## config.mk

```make
export PLATFORM = ihp-sg13g2
export DESIGN_NAME = tof_pulse_detector
export DESIGN_NICKNAME = d
export VERILOG_FILES = /design/src/rtl/tof_pulse_detector.sv
export SDC_FILE = /design/constraint.sdc
export NUM_CORES = 1
export LEC_CHECK = 0
export BUFFER_PORTS_ARGS = -buffer_cell sg13g2_buf_4
export CAP_MARGIN = 20
export CORE_MARGIN = 22
export CORE_UTILIZATION = 45
export DETAILED_ROUTE_END_ITERATION = 10
export SYNTH_ARGS = -nofsm -noshare
export SYNTH_HDL_FRONTEND = slang
export SYNTH_SLANG_ARGS = --single-unit
```

## constraint.sdc

```tcl
create_clock -name clk -period 2.36 [get_ports clk]
set_input_delay 0.118 -clock clk [delete_from_list [all_inputs] [get_ports clk]]
set_output_delay 0.118 -clock clk [all_outputs]
set_load 0.05 [all_outputs]
```

## src/rtl/tof_pulse_detector.sv

```systemverilog
// Time-of-flight pulse detector: finds the start pulse after arm, then reports each
// qualified stop pulse's peak amplitude and peak-to-peak delay from the start peak.
module tof_pulse_detector #(
  parameter int THRESH    = 40,
  parameter int HYST      = 8,
  parameter int MIN_WIDTH = 3,
  parameter int MAX_STOPS = 5,
  parameter int WINDOW    = 1000
) (
  input  logic        clk,
  input  logic        reset,
  input  logic [7:0]  sample,
  input  logic        arm,
  output logic        busy,
  output logic        stop_valid,
  output logic [2:0]  stop_idx,
  output logic [15:0] tof,
  output logic [7:0]  stop_amp,
  output logic [7:0]  start_amp,
  output logic        done,
  output logic [2:0]  stop_count,
  output logic        timeout
);

  localparam logic [7:0]  TH_HI   = 8'(THRESH);
  localparam logic [7:0]  TH_LO   = 8'(THRESH - HYST);
  localparam logic [7:0]  MIN_W   = 8'(MIN_WIDTH);
  localparam logic [2:0]  N_STOPS = 3'(MAX_STOPS);
  localparam logic [15:0] T_LAST  = 16'(WINDOW - 1);

  typedef enum logic [2:0] {
    S_IDLE,
    S_WAIT_START,
    S_IN_START,
    S_WAIT_STOP,
    S_IN_STOP
  } state_t;

  state_t      r_state;
  state_t      w_state_nxt;

  logic [15:0] r_t;
  logic [7:0]  r_peak;
  logic [15:0] r_peak_tag;
  logic [7:0]  r_width;
  logic [15:0] r_start_tag;
  logic        r_busy;
  logic        r_stop_valid;
  logic [2:0]  r_stop_idx;
  logic [15:0] r_tof;
  logic [7:0]  r_stop_amp;
  logic [7:0]  r_start_amp;
  logic        r_done;
  logic [2:0]  r_stop_count;
  logic        r_timeout;

  logic w_above;
  logic w_below;
  logic w_last;
  logic w_qualified;
  logic w_in_pulse;
  logic w_arm_accept;
  logic w_open;
  logic w_close_start;
  logic w_close_stop;
  logic w_finish_full;
  logic w_expire;
  logic w_done;

  assign w_above     = (sample >= TH_HI);
  assign w_below     = (sample < TH_LO);
  assign w_last      = (r_t == T_LAST);
  assign w_qualified = (r_width >= MIN_W);
  assign w_in_pulse  = (r_state == S_IN_START) || (r_state == S_IN_STOP);
  assign w_done      = w_finish_full | w_expire;

  always_ff @(posedge clk or negedge reset) begin
    if (!reset) r_state <= S_IDLE;
    // NOTE: sequential state uses non-blocking assignments so every flop samples pre-edge values.
    else        r_state <= w_state_nxt;
  end

  always_comb begin
    // NOTE: every comb output gets a default first, so no path can infer a latch.
    w_state_nxt   = r_state;
    w_arm_accept  = 1'b0;
    w_open        = 1'b0;
    w_close_start = 1'b0;
    w_close_stop  = 1'b0;
    w_finish_full = 1'b0;
    w_expire      = 1'b0;
    case (r_state)
      S_IDLE: begin
        if (arm) begin
          w_arm_accept = 1'b1;
          w_state_nxt  = S_WAIT_START;
        end
      end
      S_WAIT_START: begin
        if (w_above) begin
          w_open      = 1'b1;
          w_state_nxt = S_IN_START;
        end
      end
      S_IN_START: begin
        if (w_below) begin
          if (w_qualified) begin
            w_close_start = 1'b1;
            w_state_nxt   = S_WAIT_STOP;
          end else begin
            w_state_nxt = S_WAIT_START;
          end
        end
      end
      S_WAIT_STOP: begin
        if (w_above) begin
          w_open      = 1'b1;
          w_state_nxt = S_IN_STOP;
        end
      end
      S_IN_STOP: begin
        if (w_below) begin
          if (w_qualified) begin
            w_close_stop = 1'b1;
            if (r_stop_count + 3'd1 == N_STOPS) begin
              w_finish_full = 1'b1;
              w_state_nxt   = S_IDLE;
            end else begin
              w_state_nxt = S_WAIT_STOP;
            end
          end else begin
            w_state_nxt = S_WAIT_STOP;
          end
        end
      end
      default: w_state_nxt = S_IDLE;
    endcase
    // The expiry sample still closes and reports a pulse; only a full count beats the timeout.
    if ((r_state != S_IDLE) && w_last && !w_finish_full) begin
      w_expire    = 1'b1;
      w_state_nxt = S_IDLE;
    end
  end

  always_ff @(posedge clk or negedge reset) begin
    if (!reset) begin
      r_t          <= '0;
      r_peak       <= '0;
      r_peak_tag   <= '0;
      r_width      <= '0;
      r_start_tag  <= '0;
      r_busy       <= 1'b0;
      r_stop_valid <= 1'b0;
      r_stop_idx   <= '0;
      r_tof        <= '0;
      r_stop_amp   <= '0;
      r_start_amp  <= '0;
      r_done       <= 1'b0;
      r_stop_count <= '0;
      r_timeout    <= 1'b0;
    end else begin
      r_stop_valid <= w_close_stop;
      r_done       <= w_done;

      if (w_arm_accept) begin
        r_t          <= '0;
        r_start_amp  <= '0;
        r_stop_count <= '0;
        r_timeout    <= 1'b0;
        r_busy       <= 1'b1;
      end else if (r_state != S_IDLE) begin
        r_t <= r_t + 16'd1;
      end

      if (w_done)   r_busy    <= 1'b0;
      if (w_expire) r_timeout <= 1'b1;

      if (w_open) begin
        r_peak     <= sample;
        r_peak_tag <= r_t;
        r_width    <= 8'd1;
      end else if (w_in_pulse && !w_below) begin
        if (r_width != 8'hFF) r_width <= r_width + 8'd1;
        // Strict compare keeps the first of equal maxima.
        if (sample > r_peak) begin
          r_peak     <= sample;
          r_peak_tag <= r_t;
        end
      end

      if (w_close_start) begin
        r_start_amp <= r_peak;
        r_start_tag <= r_peak_tag;
      end

      if (w_close_stop) begin
        r_stop_idx   <= r_stop_count;
        r_tof        <= r_peak_tag - r_start_tag;
        r_stop_amp   <= r_peak;
        r_stop_count <= r_stop_count + 3'd1;
      end
    end
  end

  assign busy       = r_busy;
  assign stop_valid = r_stop_valid;
  assign stop_idx   = r_stop_idx;
  assign tof        = r_tof;
  assign stop_amp   = r_stop_amp;
  assign start_amp  = r_start_amp;
  assign done       = r_done;
  assign stop_count = r_stop_count;
  assign timeout    = r_timeout;

endmodule

```

# == After elaboration in Yosys (flattened, before gate mapping) ==
# Cells that the tools add are included.
# totals
regBits,109
latch_bits,0
ramBits,0
mem_bits_ro,0
out_inout_bits,42
n_memories,0
# op_classes
n_addsub,4
n_mul,0
div,0
n_lt_le_gt_ge,4
eq_ne,12
n_shift,0
muxes,42
n_bitwise,1
n_reduce_logical,20
# op_table
operator,count
$mux W16,5
$mux W8,8
$mux W3,9
$mux W1,17
$add A16 B1 Y16 const B,1
$eq A16 B10 Y1 const B,1
$reduce_bool A2 Y1,8
$sub A16 B16 Y16,1
$pmux W3 S5,1
$ne A3 B3 Y1 const B,3
$add A8 B1 Y8 const B,1
$ge A8 B2 Y1 const B,1
$ge A8 B6 Y1 const B,1
$gt A8 B8 Y1,1
$lt A8 B6 Y1 const B,1
$ne A8 B8 Y1 const B,1
$eq A3 B2 Y1 const B,2
$eq A3 B3 Y1 const B,2
$ne A3 B2 Y1 const B,2
$reduce_and A5 Y1,1
$mux W2,2
$reduce_and A2 Y1,2
$add A3 B1 Y3 const B,1
$eq A3 B1 Y1 const B,1
other kinds (7),10

# == Longest topological paths before layout ==
# Gate-level depths: netlist (run 1).
# logic_depth
depth_word,11
mapped_depth,12

# == Worst setup path after synthesis (run 1) ==
# No wires, ideal clock.
# synth_path
path_kind,flip-flop to flip-flop
startpoint,reg r_peak[0]
endpoint,reg r_peak_tag[3]
setup_time_ps,122
arrival_time_ps,1530
slack_ps,708
path_stages_with_launch,13
n_path_buf,2
synth_period_minus_slack_ps,1652
cell_sequence,dfrbpq_1 > nor2b_1 > o21ai_1 > a21oi_1 > o21ai_1 > a221oi_1 > nand2_1 > a21oi_1 > o21ai_1 > a221oi_1 > buf_1 > buf_2 > mux2_1
# synth_via
elab_chain_cells,3
# synth_rtl
item,line_no,rtl
"start, declared",43,logic [7:0] r_peak;
"start signal, assigned",179,r_peak <= sample;
"start signal, assigned",186,r_peak <= sample;
$gt A8 B8 Y1,185,if (sample > r_peak) begin
$reduce_bool A2 Y1 (no line),n/a,
$reduce_and A2 Y1 (no line),n/a,
"end signal, assigned",180,r_peak_tag <= r_t;
"end signal, assigned",187,r_peak_tag <= r_t;
"end, declared",44,logic [15:0] r_peak_tag;
# No other way between the ends.
# A chain may end at the register's enable or synchronous reset.

# == Worst setup path in the final report (run 1) ==
# layout_path
startpoint,reg r_peak[0]
endpoint,reg r_peak_tag[2]
# The elaborated chain is that of the path after synthesis.

==> impl_metrics.env, run 1 <==
export IMPL_switchingPower_mw=1.544
export IMPL_min_from="sample[7]"
export IMPL_grt_pass1_vias=4250
export IMPL_yosysUniqueCellTypes=35
export IMPL_ys_warn_count=1
export IMPL_violations="max-fanout violations"
export IMPL_drtIter0Drc=187
export IMPL_grt_setup_unrepaired="false"
export IMPL_syn_area_um2=10000
export IMPL_ios=53
export IMPL_hp_class="input port to register"
export IMPL_numCtsBuffers=17
export IMPL_p_int_mw=4.647
export IMPL_drv_fanout=1
export IMPL_dp_hpwl_um=12720
export IMPL_io_buffers=52
export IMPL_core_area_um2=21940
export IMPL_dr_total_vias=4225
export IMPL_min_path_cells=3
export IMPL_post_cts_resize_count=0
export IMPL_ys_ff_latch=109
export IMPL_nNetsFinal=686
export IMPL_cts_root_buf="buf_8"
export IMPL_utilization_pct=53.16
export IMPL_start_util_pct=45.61
export IMPL_taps=0
export IMPL_grt_first_pass_wirelength_um=25930
export IMPL_use_metal3_pct=9.835
export IMPL_clock_fmax_mhz=529.3
export IMPL_fin_worst_skew_ns=0.005900
export IMPL_synth_top_area_share_pct=53.37
export IMPL_synthFlopType="dfrbpq_1"
export IMPL_total_leakage_power_nw=718.8
export IMPL_holdPathEnd="r_peak[7]$_DFFE_PN0P_"
export IMPL_dieArea_um2=37290
export IMPL_busiest_layer="Metal2"
export IMPL_p_per_area_nw_per_um2=531.0
export IMPL_switching_share_pct=24.94
export IMPL_power_sequential_fraction_pct=50.1
export IMPL_drv_slew=0
export IMPL_diodes=0
export IMPL_fin_setup_tns_ns=0
export IMPL_r2r_cells=11
export IMPL_avgSynthCellArea_um2=17.19
export IMPL_drt_total_wl_um=16130
export IMPL_grt_metal4_usage_pct=0
export IMPL_wire_per_inst_um=23.86
export IMPL_ant_nets=0
export IMPL_instances_no_fill=676
export IMPL_gp_congestion=0.4896
export IMPL_finalSetupViolCount=0
export IMPL_timing_slew_headroom_pct=87.17
export IMPL_hold_viol=0
export IMPL_period_share_pct=80.05
export IMPL_cts_clk_slew_worst_paths_ns=0.03
export IMPL_cts_sinks=109
export IMPL_synth_cells=582
export IMPL_combPwrFrac_pct=25.3
export IMPL_crit_path_start_kind="register"
export IMPL_stdcell_area_um2=11660
export IMPL_cp_arrival_ns=2.07
export IMPL_r2r_end="r_peak_tag[2]$_DFFE_PN0P_"
export IMPL_seq_area_frac_synth_pct=53.37
export IMPL_layout_min_cycle_time_ns=1.889
export IMPL_rr_startpoint="r_peak[0]$_DFFE_PN0P_"
export IMPL_drc=0
export IMPL_synth_common_cells="dfrbpq_1 (109), o21ai_1 (75), nand2_1 (71)"
export IMPL_crit_path_end_kind="register"
export IMPL_first_pass_iters=5
export IMPL_postCtsSetupBuffers=0
export IMPL_peakVddDrop_mv=4.271
export IMPL_r2r_slack_ns=0.47
export IMPL_cts_hold_buffers=3
export IMPL_overflow=0
export IMPL_vias_per_cell=6.250
export IMPL_fp_dieH_um=193.1
export IMPL_dp_cells=653
export IMPL_synth_largest_area_cell="dfrbpq_1"
export IMPL_outcome="finished with violations"
export IMPL_synth_nets=593
export IMPL_drive_gt1_share_pct=11.69
export IMPL_whs_ns=0.02191
export IMPL_clock_path_buffers=2
export IMPL_cts_tree="built"
export IMPL_worstPathMaxFanout=8
export IMPL_cp_required_ns=2.54
export IMPL_path_class="register to register"
export IMPL_post_synth_main_area_contributors="dfrbpq_1 (53%), o21ai_1 (6.8%), mux2_1 (6.5%)"
export IMPL_syn_to_final_growth_pct=16.56
export IMPL_max_slew_worst_pin_slew_ns=0.3217
export IMPL_antenna_found_initial=0
export IMPL_cap_violations=0
export IMPL_grt_start_max_net_pins=17
export IMPL_synthMostInstantiatedCell="dfrbpq_1"
export IMPL_die_width_um=193.1
export IMPL_pwr_share_clk_pct=24.7
export IMPL_worstSkewPairLatency_ns=0.30
export IMPL_use_metal2_pct=14.66
export IMPL_std_cell_rows=39
export IMPL_cts_htree_levels=4
export IMPL_placed_cell_area_um2=10850
export IMPL_grt_util_all_layers_pct=5.987
## sequential cells by signal, summed over array words and instances, names as in the netlist
| name | flops |
|---|---|
| start_amp | 8 |
| tof | 16 |
| r_peak_tag | 16 |
| r_start_tag | 16 |
| done | 1 |
| stop_amp | 8 |
| r_state | 3 |
| r_peak | 8 |
| stop_idx | 3 |
| r_width | 8 |
| r_t | 16 |
| timeout | 1 |
| busy | 1 |
| stop_valid | 1 |
| stop_count | 3 |
## cell type report
cell class,count,area (um^2)
multi-input combinational,418,4271
fill,1202,10270
clock buffer,17,749.3
sequential,109,5340
inverter,33,179.6
timing repair buffer,96,1105
clock inverter,3,16.33
## cells by family after synthesis
logic type,synth area share (%)
compound gates,10.86
flops,53.37
mux,6.729
buf+inv,3.936
xor+xnor,4.788
simple gates,20.31
## per-stage QoR
| step | setup slack, ns | total power, mW |
|---|---|---|
| final | 0.4709 | 6.192 |
| after CTS | 0.4445 | 6.238 |
| after global placement | 0.5311 | 4.649 |
| after global routing | 0.3383 | 6.469 |
| after floorplan | 0.7083 | 4.295 |
| after detailed placement | 0.4656 | 4.695 |
## layer usage
metal	wire, um	vias to the layer above
Metal2	8471	1891
Metal5	13	-
Metal1	-	2261
Metal4	274	3
Metal3	7370	70
## power groups by stage
stage	logic (mW)	clock network (mW)	registers [mW]
after global placement	1.54	0	3.11
after detailed placement	1.57	0	3.13
after CTS	1.57	1.56	3.10
after floorplan	1.10	0	3.19
after global routing	1.72	1.62	3.13
final	1.57	1.53	3.10
## worst max path at each step
stage                            endpoint                   from  slack [ns]  cells after the start
4_1_cts        r_peak_tag[14]$_DFFE_PN0P_  r_peak[0]$_DFFE_PN0P_        0.44                     11
5_1_grt        r_peak_tag[12]$_DFFE_PN0P_  r_peak[0]$_DFFE_PN0P_        0.34                     11
3_5_place_dp    r_peak_tag[3]$_DFFE_PN0P_  r_peak[0]$_DFFE_PN0P_        0.47                     11
6_report        r_peak_tag[2]$_DFFE_PN0P_  r_peak[0]$_DFFE_PN0P_        0.47                     11
3_3_place_gp    r_peak_tag[1]$_DFFE_PN0P_  r_peak[0]$_DFFE_PN0P_        0.53                     11
2_1_floorplan   r_peak_tag[3]$_DFFE_PN0P_  r_peak[0]$_DFFE_PN0P_        0.71                     12
## cells in the final DEF (no fill, tap or decap), types with 6 or more instances in the layout
cell      instances
dfrbpq_1        109
o21ai_1          75
nand2_1          71
buf_4            52
nor2_1           43
buf_1            39
inv_1            36
mux2_1           36
nand3_1          29
xnor2_1          24
a21oi_1          20
nor2b_1          17
nand2b_1         16
buf_16           16
and2_1           13
nor3_1           12
nor4_1            9
xor2_1            9
a22oi_1           7
nand3b_1          6
a21o_1            6
## critical path, stage by stage, from the launching register on
cell	delay (ns)
dfrbpq_1	0.21
nor2b_1	0.14
o21ai_1	0.07
a21oi_1	0.11
o21ai_1	0.08
a221oi_1	0.17
nand2_1	0.09
a21oi_1	0.09
o21ai_1	0.08
a221oi_1	0.26
buf_1	0.27
mux2_1	0.21
Note: power is estimated with default switching activity, not from simulation.
==> run 2: changes to the inputs <==
ABC_AREA = 1   (was not set)
PLACE_DENSITY = 0.68   (was not set)
clock period = 1.65 ns   (was 2.36 ns; I/O delays follow)
==> impl_metrics.env, run 2 <==
export IMPL_drv_fanout=1
export IMPL_syn_to_final_growth_pct=21.78
export IMPL_io_buffers=52
export IMPL_total_leakage_power_nw=649.3
export IMPL_synth_comb_area_leader="simple AND/OR/NAND/NOR gates"
export IMPL_layout_min_cycle_time_ns=1.589
export IMPL_cts_clk_slew_worst_paths_ns=0.03
export IMPL_cp_required_ns=1.83
export IMPL_seq_area_frac_synth_pct=55.74
export IMPL_hold_viol=0
export IMPL_drc=0
export IMPL_synthMuxAreaShare_pct=0.1894
export IMPL_die_width_um=189.9
export IMPL_crit_path_end_kind="register"
export IMPL_violations="max-fanout violations"
export IMPL_worstSkewPairLatency_ns=0.30
export IMPL_final_cell_mix="nand2_1 (112), dfrbpq_1 (103), o21ai_1 (78)"
export IMPL_grt_setup_unrepaired="true"
export IMPL_drtIter0Drc=179
export IMPL_core_area_um2=20890
export IMPL_fp_dieH_um=189.9
export IMPL_dr_total_vias=4357
export IMPL_antenna_found_initial=0
export IMPL_period_share_pct=96.32
export IMPL_dieArea_um2=36060
export IMPL_r2r_slack_ns=0.06
export IMPL_ys_warn_count=1
export IMPL_grt_first_pass_wirelength_um=26160
export IMPL_whs_ns=0.06511
export IMPL_yosysUniqueCellTypes=26
export IMPL_overflow=0
export IMPL_peakVddDrop_mv=13.66
export IMPL_synthFlopType="dfrbpq_1"
export IMPL_path_cells="inv_4, nor2_2, o21ai_1, nand2_2, nand2_2, nand2_2, nand3_1, nand3_1, nand2_2, nand2_2, nand2_2, nand3_1, nand2_2, nand3_1, nand2_2, nand3_1, nand2_1, nand2_2, nand3_1, nand2_1"
export IMPL_min_from="arm"
export IMPL_ys_ff_latch=109
export IMPL_timing_slew_headroom_pct=85.47
export IMPL_layout_commonest_cell="nand2_1"
export IMPL_dp_hpwl_um=12600
export IMPL_wire_per_inst_um=22.07
export IMPL_cts_htree_levels=4
export IMPL_synth_xor_area_share_pct=2.424
export IMPL_hp_class="input port to register"
export IMPL_first_pass_iters=4
export IMPL_power_total_mw=9.533
export IMPL_synth_top_area_share_pct=55.74
export IMPL_numCtsBuffers=17
export IMPL_std_cell_rows=38
export IMPL_ios=53
export IMPL_crit_start="r_start_tag[1]$_DFFE_PN0P_"
export IMPL_outcome="finished with violations"
export IMPL_path_class="register to register"
export IMPL_finalSetupViolCount=0
export IMPL_crit_path_start_kind="register"
export IMPL_holdPathEnd="r_t[1]$_DFFE_PN0P_"
export IMPL_nNetsFinal=757
export IMPL_slowest_delay_ns=0.19
export IMPL_synth_cells=618
export IMPL_drv_slew=0
export IMPL_rr_startpoint="r_start_tag[1]$_DFFE_PN0P_"
export IMPL_synth_common_cells="nand2_1 (115), dfrbpq_1 (109), o21ai_1 (78)"
export IMPL_synth_compound_area_share_pct=12.99
export IMPL_cp_arrival_ns=1.77
export IMPL_start_util_pct=45.86
export IMPL_avgSynthCellArea_um2=15.50
export IMPL_drt_total_wl_um=16480
export IMPL_grt_util_all_layers_pct=6.207
export IMPL_clock_path_buffers=2
export IMPL_nFillCells=1156
export IMPL_stdcell_area_um2=11670
export IMPL_worstPathMaxFanout=2
export IMPL_cts_root_buf="buf_8"
export IMPL_grt_start_max_net_pins=17
export IMPL_path_common_cell="nand2_2"
export IMPL_cap_violations=0
export IMPL_yosys_area_share_simple_pct=22.42
export IMPL_r2r_cells=20
export IMPL_taps=0
export IMPL_syn_area_um2=9580
export IMPL_vias_per_cell=5.833
export IMPL_cts_sinks=109
export IMPL_synth_nets=629
export IMPL_ant_nets=0
export IMPL_synth_largest_area_cell="dfrbpq_1"
export IMPL_clock_fmax_mhz=629.2
export IMPL_fin_setup_tns_ns=0
export IMPL_fin_worst_skew_ns=0.006446
export IMPL_diodes=0
export IMPL_cts_tree="built"
export IMPL_cp_slowest_cell="dfrbpq_2"
export IMPL_max_slew_worst_pin_slew_ns=0.3644
export IMPL_min_path_cells=4
export IMPL_grt_pass1_vias=4329
export IMPL_placed_cell_area_um2=10600
export IMPL_r2r_end="tof[14]$_DFFE_PN0P_"
export IMPL_synthMostInstantiatedCell="nand2_1"
export IMPL_post_synth_main_area_contributors="dfrbpq_1 (56%), nand2_1 (8.7%), o21ai_1 (7.4%)"
export IMPL_drive_gt1_share_pct=17.54
export IMPL_p_per_area_nw_per_um2=817.1
export IMPL_gp_congestion=0.4864
run 2: changes by cell type after synthesis, moves of 8 or more:
cell     before  now
nand2_2       0   18
and2_1       13    2
mux2_1       36    1
nand2_1      71  115
nor2_1       43   51
inv_1        33   72
a21oi_1      20   43
xnor2_1      24   11
run 2: logic make-up (layout without fill, tap and decap cells):
group	after synthesis	after routing
AO/OA/AOI/OAI	133	133
buffers and inverters	97	226
AND/OR/NAND/NOR	262	262
flip-flops	109	109
multiplexers	1	1
XOR/XNOR	16	16
run 2: stage by stage:
step	util, %	setup WS, ns	instances
global route	55.85	-0.1126	747
floorplan	-	0.1659	618
finish	55.85	0.06078	747
CTS	55.08	0.01679	732
global placement	50.76	0.04644	703
detailed placement	50.76	-0.01161	703
run 2: final cells by class:
class	instances	area, um^2	share of cell area (%)
sequential	109	5351	45.86
multi-input combinational	412	3672	31.48
timing repair buffer	127	1415	12.13
clock buffer	17	749.3	6.423
inverter	79	462.7	3.966
clock inverter	3	16.33	0.1400
run 2: worst max-delay path by stage:
stage / to / slack, ns / cells after the start
2_1_floorplan: tof[14]$_DFFE_PN0P_ / 0.17 / 20
3_3_place_gp: tof[14]$_DFFE_PN0P_ / 0.05 / 20
3_5_place_dp: tof[14]$_DFFE_PN0P_ / -0.01 / 20
4_1_cts: tof[14]$_DFFE_PN0P_ / 0.02 / 20
5_1_grt: tof[14]$_DFFE_PN0P_ / -0.11 / 20
6_report: tof[14]$_DFFE_PN0P_ / 0.06 / 20
run 2: report_power, final:
| part | internal, mW | total [mW] | switching, mW |
|---|---|---|---|
| Sequential | 4.39 | 4.63 | 0.240 |
| Clock | 1.46 | 2.18 | 0.721 |
| Combinational | 1.05 | 2.73 | 1.68 |
run 2: per-layer routing:
| metal | GRT usage [%] | part of all wire [%] | routed length (um) |
|---|---|---|---|
| Metal4 | 0 | 1.4 | 238 |
| Metal3 | 9.674 | 42 | 6973 |
| Metal2 | 15.86 | 56 | 9271 |
| Metal5 | 0 | 0 | 0 |
run 2: what timing repair did:
action | 4_1_cts | 5_1_grt
setup buffers | 1 | 15
pin swaps | 1 | 11
endpoints found under the setup margin | 2 | 25
hold buffers | 8 | 0
hold endpoints to repair | 8 | 0
resized for setup | 0 | 19
run 2: critical path, delay by kind of cell (launching register included):
kind	cells	cell delay, ns
buffers and inverters	1	0.03
DFF	1	0.19
AOI/OAI and AO/OA	1	0.12
and+or+nand+nor	18	1.14
==> run 3: changes to the inputs <==
CELL_PAD_IN_SITES_DETAIL_PLACEMENT = 1   (was not set)
CELL_PAD_IN_SITES_GLOBAL_PLACEMENT = 1   (was not set)
CORE_UTILIZATION = 42   (was 45)
PLACE_DENSITY = 0.85   (was 0.68)
==> impl_metrics.env, run 3 (same netlist as run 2, synthesis figures left out) <==
export IMPL_stdcell_area_um2=11930
export IMPL_r2r_cells=20
export IMPL_combPwrFrac_pct=31.5
export IMPL_switching_share_pct=30.09
export IMPL_grt_setup_unrepaired="true"
export IMPL_cp_arrival_ns=1.99
export IMPL_numCtsBuffers=17
export IMPL_min_from="arm"
export IMPL_cp_required_ns=1.83
export IMPL_drtIter0Drc=363
export IMPL_dp_hpwl_um=14760
export IMPL_layout_commonest_cell="nand2_1"
export IMPL_hp_class="input port to register"
export IMPL_cts_htree_levels=4
export IMPL_first_pass_iters=4
export IMPL_peakVddDrop_mv=20.28
export IMPL_outcome="finished with violations"
export IMPL_drive_gt1_share_pct=17.25
export IMPL_crit_path_start_kind="register"
export IMPL_antenna_found_initial=0
export IMPL_total_leakage_power_nw=637.0
export IMPL_dp_cells=705
export IMPL_grt_start_max_net_pins=17
export IMPL_cts_tree="built"
export IMPL_fin_worst_skew_ns=0.006251
export IMPL_taps=0
export IMPL_pwr_share_clk_pct=22.1
export IMPL_layout_min_cycle_time_ns=1.808
export IMPL_drv_fanout=1
export IMPL_grt_pass1_vias=4797
export IMPL_syn_to_final_growth_pct=24.56
export IMPL_instances_no_fill=777
export IMPL_worstSkewPairLatency_ns=0.30
export IMPL_nFillCells=1505
export IMPL_cts_root_buf="buf_8"
export IMPL_clock_fmax_mhz=553.1
export IMPL_crit_end="tof[14]$_DFFE_PN0P_"
export IMPL_power_sequential_fraction_pct=46.4
export IMPL_grt_util_all_layers_pct=7.088
export IMPL_violations="max-fanout violations, negative setup slack"
export IMPL_start_util_pct=43.12
export IMPL_vias_per_cell=6.341
export IMPL_drv_slew=0
export IMPL_std_cell_rows=39
export IMPL_finalSetupViolCount=5
export IMPL_wire_per_inst_um=28.33
export IMPL_io_buffers=52
export IMPL_ant_nets=0
export IMPL_r2r_end="tof[14]$_DFFE_PN0P_"
export IMPL_period_share_pct=109.6
export IMPL_crit_path_end_kind="register"
export IMPL_max_slew_worst_pin_slew_ns=0.3729
export IMPL_worstPathMaxFanout=2
export IMPL_drt_total_wl_um=22020
export IMPL_drc=0
export IMPL_clock_path_buffers=2
export IMPL_cts_clk_slew_worst_paths_ns=0.03
export IMPL_timing_slew_headroom_pct=85.13
export IMPL_placed_cell_area_um2=10610
export IMPL_diodes=0
export IMPL_switchingPower_mw=3.024
export IMPL_fp_dieH_um=195.0
export IMPL_r2r_slack_ns=-0.16
export IMPL_overflow=0
export IMPL_p_per_area_nw_per_um2=842.4
export IMPL_dieArea_um2=38040
export IMPL_grt_first_pass_wirelength_um=31810
export IMPL_die_width_um=195.0
export IMPL_final_cell_mix="nand2_1 (111), dfrbpq_1 (104), buf_1 (86)"
export IMPL_ios=53
export IMPL_dr_total_vias=4927
export IMPL_hold_viol=0
export IMPL_cap_violations=0
export IMPL_p_int_mw=7.028
export IMPL_gp_congestion=0.4905
export IMPL_setup_ws_ns=-0.1581
export IMPL_core_area_um2=22220
export IMPL_cts_sinks=109
export IMPL_rr_startpoint="r_peak_tag[0]$_DFFE_PN0P_"
export IMPL_nNetsFinal=787
export IMPL_path_class="register to register"
export IMPL_crit_start="r_peak_tag[0]$_DFFE_PN0P_"
export IMPL_min_path_cells=4
==> run 3: worst min path at each step <==
stage                       endpoint  slack [ns]
2_1_floorplan       busy$_DFFE_PN0P_        0.18
3_3_place_gp   r_peak[0]$_DFFE_PN0P_        0.26
3_5_place_dp   r_peak[3]$_DFFE_PN0P_        0.26
4_1_cts           r_t[1]$_DFFE_PN0P_        0.04
5_1_grt           r_t[0]$_DFFE_PN0P_        0.09
6_report          r_t[0]$_DFFE_PN0P_        0.09
==> run 3: routing by layer <==
| metal | GRT usage, % | vias up | routed length [um] |
|---|---|---|---|
| Metal5 | 0 | - | 0 |
| Metal4 | 0.2896 | 0 | 853 |
| Metal3 | 9.421 | 155 | 8137 |
| Metal2 | 19.92 | 2356 | 13030 |
| Metal1 | - | 2416 | - |
==> run 3: critical path, cell delays in order (launching register included) <==
cell and delay, ns:
dfrbpq_1 0.21, nor2_2 0.06, o21ai_1 0.14, nand2_2 0.08
nand2_2 0.05, nand2_2 0.06, nand3_1 0.06, nand3_1 0.12
buf_1 0.10, nand2_2 0.04, nand2_2 0.05, nand2_2 0.04
nand3_1 0.12, nand2_2 0.06, nand3_1 0.12, nand2_2 0.06
nand3_1 0.12, nand2_1 0.07, nand2_2 0.05, nand3_1 0.04
nand2_1 0.05
==> run 3: area by class of cell <==
class                   instances  area, um^2  area share [%]
clock buffers                  17       749.3           6.279
repair buffers                157        1647           13.81
multi-input cells             412        3707           31.06
inverters                      79       464.5           3.892
clock inverters                 3       16.33          0.1368
flip-flops and latches        109        5349           44.82
==> run 3: per-stage QoR <==
step	hold slack (ns)	setup TNS [ns]	utilization, %	setup WS, ns	total power [mW]
2_1_floorplan	0.1795	0	-	0.1659	6.438
3_3_place_gp	0.2557	0	47.76	0.06067	7.179
3_5_place_dp	0.2643	-0.07189	47.76	-0.04029	7.353
4_1_cts	0.03951	-0.007594	52.20	-0.007594	9.700
5_1_grt	0.09352	-2.031	53.71	-0.3049	10.51
6_report	0.08956	-0.4374	53.71	-0.1581	10.05
==> run 3: timing repair <==
| item | CTS | global route |
|---|---|---|
| gates resized for setup | 4 | 25 |
| cloned | 0 | 0 |
| hold buffers | 9 | 0 |
| endpoints found under the hold margin | 9 | 0 |
| setup buffers | 9 | 39 |
| pin swaps | 1 | 16 |
| setup endpoints to repair | 5 | 29 |
==> run 3: power by group through the flow <==
stage	clock (mW)	sequential (mW)	combinational (mW)
global placement	0	4.63	2.54
detailed placement	0	4.67	2.69
global route	2.34	4.71	3.47
CTS	2.22	4.65	2.83
floorplan	0	4.93	1.51
finish	2.22	4.66	3.17
